`config.mk`:
```
export PLATFORM = ihp-sg13g2
export DESIGN_NAME = itof_pipe
export DESIGN_NICKNAME = d
export VERILOG_FILES = /design/src/rtl/itof_pipe.sv
export SDC_FILE = /design/constraint.sdc
export NUM_CORES = 1
export LEC_CHECK = 0
export BUFFER_PORTS_ARGS = -buffer_cell sg13g2_buf_2
export CAP_MARGIN = 5
export CORE_ASPECT_RATIO = 1.1
export CORE_MARGIN = 24
export CORE_UTILIZATION = 65
export DETAILED_ROUTE_END_ITERATION = 8
export PLACE_DENSITY = 0.89
export SYNTH_ARGS = -nofsm -noshare
export SYNTH_HDL_FRONTEND = slang
export SYNTH_SLANG_ARGS = --single-unit
```
`constraint.sdc`:
```
create_clock -name clk -period 5.3 [get_ports clk]
set_input_delay 0.795 -clock clk [delete_from_list [all_inputs] [get_ports clk]]
set_output_delay 0.795 -clock clk [all_outputs]
set_load 0.02 [all_outputs]
```
`src/rtl/itof_pipe.sv`:
```
// itof_pipe -- three-stage signed 32-bit integer to IEEE-754 single converter.
//
// Takes a two's-complement integer from the integer register read port and
// produces a single-precision value for FP register writeback. The result
// also feeds int->float->int round trips through the float-to-int stage.
//
// Ports:
//   clk        clock, all state updates on the rising edge
//   rst        asynchronous active-high reset
//   in_valid   input beat present
//   in_ready   block can take an input beat this cycle
//   x          signed integer operand
//   rm         rounding: 0 = toward zero, 1 = nearest with ties away from zero
//   out_valid  result present
//   out_ready  consumer accepts the result this cycle
//   y          single-precision result {sign, exp[7:0], mant[22:0]}
//   inexact    (ITOF_INEXACT_EN only) result lost nonzero bits before rounding
//
// Build option:
//   ITOF_INEXACT_EN  adds the inexact output, registered alongside y.
//
// Pipeline:
//   S1 captures sign and magnitude, S2 normalises, S3 rounds and packs.
//   The stall is global: every stage holds together when the output is
//   presented and not taken, so bubbles are not squeezed out.

module itof_pipe (
    input  logic        clk,
    input  logic        rst,
    input  logic        in_valid,
    output logic        in_ready,
    input  logic [31:0] x,
    input  logic        rm,
    output logic        out_valid,
    input  logic        out_ready,
`ifdef ITOF_INEXACT_EN
    output logic        inexact,
`endif
    output logic [31:0] y
);

    // Lowest normalised bit kept in S2. The sticky bits norm[6:0] only
    // matter for the inexact flag, so they are dropped when it is absent.
`ifdef ITOF_INEXACT_EN
    localparam int NormLsb = 0;
`else
    localparam int NormLsb = 7;
`endif
    localparam int NormW = 31 - NormLsb;

    logic                adv;

    logic                v1_q, v2_q, v3_q;

    logic                s1Sign_q;
    logic                s1Rm_q;
    logic [31:0]         s1Mag_q;
    logic [31:0]         s1Mag_d;

    logic [4:0]          lz_d;
    logic [7:0]          s2Exp_d;
    logic [30:NormLsb]   s2Norm_d;
    logic                s2Zero_d;

    logic                s2Sign_q;
    logic                s2Rm_q;
    logic                s2Zero_q;
    logic [7:0]          s2Exp_q;
    logic [30:NormLsb]   s2Norm_q;

    logic [23:0]         mantSum;
    logic [7:0]          expFinal;
    logic [31:0]         y_d;
    logic [31:0]         y_q;

    // One global advance: everything moves unless a result is being held.
    assign adv       = !v3_q || out_ready;
    assign in_ready  = adv;
    assign out_valid = v3_q;
    assign y         = y_q;

    // Magnitude of the operand; 0x80000000 negates to itself, which is the
    // correct unsigned magnitude 2^31.
    always_comb begin
        s1Mag_d = x[31] ? (~x + 32'd1) : x;
    end

    // Leading-zero count by scanning upward so the highest set bit wins.
    // A zero magnitude leaves lz at 31; the zero flag overrides the result.
    always_comb begin
        lz_d = 5'd31;
        for (int i = 0; i < 32; i++) begin
            if (s1Mag_q[i]) begin
                lz_d = 5'(31 - i);
            end
        end
    end

    // Normalise so the leading one sits at bit 31 (implicit, not stored),
    // and derive the biased exponent: 127 + (31 - lz).
    always_comb begin
        s2Norm_d = NormW'((s1Mag_q << lz_d) >> NormLsb);
        s2Exp_d  = 8'd158 - {3'd0, lz_d};
        s2Zero_d = (s1Mag_q == 32'd0);
    end

    // Round and pack. Only the guard bit decides rounding because ties go
    // away from zero. A carry out of an all-ones mantissa leaves the low 23
    // bits zero and bumps the exponent; the exponent cannot exceed 158.
    always_comb begin
        mantSum  = {1'b0, s2Norm_q[30:8]} + {23'd0, (s2Rm_q & s2Norm_q[7])};
        expFinal = s2Exp_q + {7'd0, mantSum[23]};
        y_d      = s2Zero_q ? 32'd0 : {s2Sign_q, expFinal, mantSum[22:0]};
    end

    // Valid bits and the output register are the only reset state. y only
    // reloads when a real beat enters S3, so it stays quiet across bubbles.
    always_ff @(posedge clk or posedge rst) begin
        if (rst) begin
            v1_q <= 1'b0;
            v2_q <= 1'b0;
            v3_q <= 1'b0;
            y_q  <= 32'd0;
        end else if (adv) begin
            v1_q <= in_valid;
            v2_q <= v1_q;
            v3_q <= v2_q;
            if (v2_q) begin
                y_q <= y_d;
            end
        end
    end

    // Datapath stage registers; no reset needed since the valid bits
    // qualify them.
    always_ff @(posedge clk) begin
        if (adv) begin
            s1Sign_q <= x[31];
            s1Rm_q   <= rm;
            s1Mag_q  <= s1Mag_d;
            s2Sign_q <= s1Sign_q;
            s2Rm_q   <= s1Rm_q;
            s2Zero_q <= s2Zero_d;
            s2Exp_q  <= s2Exp_d;
            s2Norm_q <= s2Norm_d;
        end
    end

`ifdef ITOF_INEXACT_EN
    logic inexact_d;
    logic inexact_q;

    // Inexact reflects bits discarded before rounding: guard or sticky.
    always_comb begin
        inexact_d = !s2Zero_q && (s2Norm_q[7] || (|s2Norm_q[6:0]));
    end

    // Registered with y so the flag always describes the presented result.
    always_ff @(posedge clk or posedge rst) begin
        if (rst) begin
            inexact_q <= 1'b0;
        end else if (adv && v2_q) begin
            inexact_q <= inexact_d;
        end
    end

    assign inexact = inexact_q;
`endif

endmodule
```
==> flow_summary.yaml, run 1 <==
status:
  status: "finished with violations"
  violations: "max-fanout violations"
drt:
  wl_per_cell_um: 26.0
  routed-wl-metal3_um: 9810
  dr.pass1.iters: 5
  vias_per_cell: 6.55
  wirelength_um: 25100
  vias: 6333
  wl_metal4_um: 2090
  drt_iter0_drc: 542
  wl_metal2_um: 13200
  drc_errors: 0
  ant_nets: 0
yosys:
  synth_top_area_share_pct: 39.6
  synth-compound-area-share_pct: 13.0
  yosysUniqueCellTypes: 36
  synth.avg_cell_area_um2: 15.7
  yosys-top-cells-area: "dfrbpq_1 (40%), mux4_1 (7.2%), o21ai_1 (7.1%)"
  synthSimpleGateAreaFrac_pct: 21.1
  yosysWarnings: 1
  synth_xor_area_share_pct: 7.07
  yosys.area.top_type: "dfrbpq_1"
  synth_comb_area_leader: "simple AND/OR/NAND/NOR gates"
  ys_seq_area_share_pct: 39.6
  syn_inst: 813
  synth_area_um2: 12700
  ys_seq_elements: 103
  muxShareOfSynthArea_pct: 12.5
clock_network:
  cts_root_buf: "buf_8"
  postCtsHoldBufs: 0
  cts.sinks: 103
  cts_inserted_buffers: 17
  cts_tree: "done"
  clk_pin_slew_ns: 0.03
  cts_buffer_depth: 2
  insertion_delay_ns: 0.31
  postCtsSetupBuffers: 0
  postCtsResizedCells: 0
  cts_max_level: 4
die:
  die_w_um: 181
  start_util_pct: 66.6
  dieArea_um2: 35300
  rows: 38
  core_um2: 19100
  die_h_um: 195
  tap-cell-count: 0
  ios: 71
place:
  port_buffers: 70
  dpl.hpwl_um: 19800
  gp_congestion: 0.541
cells_and_area:
  multiInputGateArea_um2: 6820
  fill_cells: 823
  ff_latch_area_um2: 5050
  area_delta_synth_final_pct: 14.0
  layout-drive-gt1-share_pct: 9.82
  final_common_cell: "nand2_1"
  final_cell_mix: "nand2_1 (118), dfrbpq_1 (103), o21ai_1 (100), buf_1 (75), buf_2 (70)"
  utilization_pct: 76.0
  final_nets: 997
  antenna_cells: 0
grt:
  grt_use_metal4_pct: 0.950
  use_metal3_pct: 12.8
  grt_overflow: 0
  antenna_found_initial: 0
  grt_pass1_vias: 6166
  track_usage_pct: 9.49
  grt_max_degree: 17
  grt.metal2_usage_pct: 25.8
  grt-busiest-layer: "Metal2"
  grt_pass1_wl_um: 40100
timing:
  skew_ns: 0.0278
  timing.fmax_mhz: 356
  finalCritPeriodShare_pct: 53.1
  period_minus_slack_ns: 2.81
  drv_fanout: 1
  fin_tns_setup_ns: 0
  finalHoldViolCount: 0
  slew_violations: 0
  worst_pin_slew_ns: 0.437
  max_slew_margin_pct: 82.6
  setup_violations: 0
  rsz0062_at_grt: "no"
worst_setup_path:
  path_class: "flop to flop"
  crit_arrival_ns: 2.99
  endpoint_kind: "flop"
  start_kind: "flop"
  critPathRequiredTime_ns: 5.48
  path_max_fanout: 8
power:
  ir_drop_mv: 1.63
  leakage_uw: 0.381
  cellPowerDensity_nw_per_um2: 237
min_path:
  hold_path_class: "flop to flop"
flow_run:
  maxCapViolCount: 0
[critical path: stages (launching register included)]
cell and delay [ns]:
dfrbpq_1 0.19, buf_1 0.17, inv_1 0.06, a221oi_1 0.17, o21ai_1 0.11, o21ai_1 0.16, a21o_1 0.26, buf_1 0.26
buf_1 0.31, buf_1 0.25, mux2_1 0.20, mux2_1 0.17, a221oi_1 0.20, nand2b_1 0.12, a22oi_1 0.05
[cells in the mapped netlist]
| cell | count |
|---|---|
| nand2_1 | 118 |
| dfrbpq_1 | 103 |
| o21ai_1 | 100 |
| buf_1 | 65 |
| mux2_1 | 37 |
| nor2_1 | 37 |
| xor2_1 | 35 |
| inv_1 | 31 |
| xnor2_1 | 27 |
| mux4_1 | 24 |
| a22oi_1 | 22 |
| nor3_1 | 22 |
| nand2b_1 | 19 |
| a21oi_1 | 18 |
| nor2b_1 | 17 |
| nor4_1 | 17 |
| buf_2 | 15 |
| a21o_1 | 13 |
| nand3_1 | 13 |
| a221oi_1 | 12 |
| or2_1 | 12 |
| and2_1 | 10 |
| nand4_1 | 10 |
| or3_1 | 6 |
| or4_1 | 6 |
| and3_1 | 5 |
| and4_1 | 3 |
| nand3b_1 | 3 |
| nor2_2 | 3 |
| buf_4 | 2 |
| buf_8 | 2 |
| nor4_2 | 2 |
| and3_2 | 1 |
| and4_2 | 1 |
| nand2_2 | 1 |
| tiehi | 1 |
[state kept, by name, indices dropped and copies added, names as in the netlist]
signal	count
s1Rm_q	1
s2Rm_q	1
out_valid	1
v1_q	1
s2Exp_q	7
s2Norm_q	24
s1Sign_q	1
s2Sign_q	1
y	32
v2_q	1
s1Mag_q	32
s2Zero_q	1
[where the power goes]
part	switching [µW]	internal, µW
logic	637	542
registers	151	1420
clock network	235	458
total	1020	2420
[layout make-up]
| cell class | count | area share [%] |
|---|---|---|
| clock inverters | 9 | 0.338 |
| inverters | 31 | 1.16 |
| flip-flops and latches | 103 | 34.8 |
| repair buffers | 145 | 8.13 |
| clock buffers | 17 | 5.17 |
| tie cells | 68 | 3.40 |
| multi-input cells | 594 | 47.0 |
[stage by stage]
| step | total power (µW) | cell area, µm² | hold slack [ns] | worst slack (ns) | cells |
|---|---|---|---|---|---|
| floorplan | 2420 | 13200 | 0.273 | 2.90 | 880 |
| global placement | 2680 | 13700 | 0.270 | 2.65 | 941 |
| detailed placement | 2740 | 13700 | 0.276 | 2.55 | 941 |
| CTS | 3440 | 14500 | 0.285 | 2.52 | 967 |
| global route | 3610 | 14500 | 0.299 | 2.18 | 967 |
| finish | 3440 | 14500 | 0.284 | 2.49 | 967 |
[logic make-up (layout without fill, tap and decap cells)]
logic type / after synthesis / in the layout
flip-flops: 103 / 103
XOR/XNOR: 62 / 62
AND/OR/NAND/NOR: 306 / 306
multiplexers: 61 / 61
AO/OA/AOI/OAI: 165 / 165
other: 1 / 68
buffers and inverters: 115 / 202
[path summary, 6_finish.rpt]
kind | from | to | slack (ns) | cells past startpoint
worst min-delay path | y[17] | y[17] | 0.28 | 2
worst max register to register | s1Mag_q[5] | s2Norm_q[27] | 2.49 | 14
max in group asynchronous | rst | y[3] | 4.06 | 4
worst min register to register | y[17] | y[17] | 0.28 | 2
worst max-delay path | s1Mag_q[5] | s2Norm_q[27] | 2.49 | 14
min in group asynchronous | rst | y[26] | 0.78 | 2
[per-layer routing]
| metal | vias to the layer above | share of wire [%] |
|---|---|---|
| Metal1 | 3152 | - |
| Metal2 | 2868 | 53 |
| Metal4 | 4 | 8.3 |
| Metal5 | - | 0.036 |
| Metal3 | 309 | 39 |
(Power assumes the default switching activity.)
==> inputs of run 2 (changes only) <==
Settings changed: CORE_UTILIZATION 65 to 55, PLACE_DENSITY 0.89 to 0.8.
Clock period 5.3 ns to 2.37 ns, I/O delays scaled along.
==> flow_summary.yaml, run 2 (synthesis results as in run 1) <==
status:
  status: "finished with violations"
  violations: "max-fanout violations"
worst_setup_path:
  endpoint_kind: "flop"
  cp_num_cells: 12
  critPathRequiredTime_ns: 2.55
  cpMaxStageDelayCell: "nor4_1"
  path_class: "flop to flop"
  r2r_slack_ns: 0.19
  crit_family: "simple AND/OR/NAND/NOR gates"
  crit_arrival_ns: 2.36
  rr_worst_depth: 12
  worstPathCellList: "nand2b_1 > a21oi_1 > nor4_1 > o21ai_1 > a21o_2 > buf_8 > buf_1 > buf_8 > mux4_1 > mux2_1 > nor4_1 > a22oi_1"
  r2r_end: "s2Norm_q[27]"
  cp_num_buf_inv: 3
  crit_start: "s1Mag_q[24]"
  crit_end: "s2Norm_q[27]"
  path_max_fanout: 8
  start_kind: "flop"
  r2r_start: "s1Mag_q[24]"
  slowest_delay_ns: 0.25
drt:
  dr.pass1.iters: 5
  drc_errors: 0
  wirelength_um: 24000
  wl_per_cell_um: 24.3
  vias: 6175
  ant_nets: 0
  drt_iter0_drc: 385
  vias_per_cell: 6.24
cells_and_area:
  fin_area_um2: 14700
  final_common_cell: "nand2_1"
  area_delta_synth_final_pct: 15.9
  final_cell_mix: "nand2_1 (118), dfrbpq_1 (103), o21ai_1 (100), buf_1 (88), buf_2 (74)"
  fin_cells: 989
  antenna_cells: 0
  final_nets: 1019
  layout-drive-gt1-share_pct: 10.6
clock_network:
  cts.sinks: 103
  insertion_delay_ns: 0.31
  cts_buffer_depth: 2
  cts_root_buf: "buf_8"
  clk_pin_slew_ns: 0.03
  cts_inserted_buffers: 17
  cts_tree: "done"
  cts_max_level: 4
power:
  leakage_uw: 0.573
  power.total_uw: 7750
  cellPowerDensity_nw_per_um2: 526
  ir_drop_mv: 8.33
die:
  die_h_um: 208
  dieArea_um2: 40100
  tap-cell-count: 0
  rows: 41
  start_util_pct: 56.7
  die_w_um: 193
  core_um2: 22500
  ios: 71
place:
  post_dp_cell_area_um2: 13900
  dpl.hpwl_um: 19000
  gp_congestion: 0.546
  placed_cells: 959
  port_buffers: 70
  post-place-ws_ns: 0.00555
grt:
  grt_pass1_vias: 6177
  grt_max_degree: 17
  antenna_found_initial: 0
  track_usage_pct: 8.08
  grt_overflow: 0
  grt_pass1_wl_um: 37900
timing:
  setup_violations: 0
  drv_fanout: 1
  slew_violations: 0
  fin_tns_setup_ns: 0
  worst_pin_slew_ns: 0.430
  period_minus_slack_ns: 2.18
  skew_ns: 0.0163
  post-route-worst-setup-slack_ns: 0.185
  timing.fmax_mhz: 458
  finalCritPeriodShare_pct: 92.2
  finalHoldViolCount: 0
  rsz0062_at_grt: "no"
  max_slew_margin_pct: 82.9
min_path:
  min_path_cells: 2
  hold_path_class: "input port to flop"
  hp-start: "in_valid"
flow_run:
  maxCapViolCount: 0
==> run 2: cell count changes in the layout (fill, tap and decap cells not counted) <==
cell and delta:
a21o_1 -1, buf_4 +1, buf_2 +4, buf_8 +4, a21o_2 +1, buf_1 +13
==> run 2: repair_timing <==
item,in CTS,in global routing
setup endpoints to repair,0,9
gates resized for setup,0,1
hold buffers,0,0
setup buffers,0,4
==> run 2: through the flow <==
stage	util [%]	hold slack, ns
floorplan	-	0.273
global placement	61.9	0.271
detailed placement	62.0	0.275
CTS	65.5	0.226
global route	65.7	0.179
finish	65.7	0.244
==> run 2: layout make-up <==
cell class	count	area [µm²]
fillers	1101	7720
multi-input cells	594	6820
flip-flops and latches	103	5050
repair buffers	167	1420
clock buffers	17	749
tie cells	68	494
inverters	31	169
clock inverters	9	49.0
==> run 2: per-layer routing <==
metal	GRT usage [%]	wire length (µm)	vias to the layer above	share of wire, %
Metal2	20.9	12600	2778	52
Metal1	-	-	3205	-
Metal4	0.504	1270	6	5.3
Metal5	0	22	-	0.092
Metal3	12.0	10100	186	42
==> run 2: worst min-delay path by stage <==
stage / end / slack (ns)
floorplan: out_valid / 0.27
global placement: y[12] / 0.27
detailed placement: y[17] / 0.27
CTS: v1_q / 0.23
global route: v1_q / 0.18
finish: v1_q / 0.24
==> run 2: report_power, final <==
part,internal [µW],switching [µW]
Sequential,3170,320
Combinational,1290,1440
Clock,1020,511
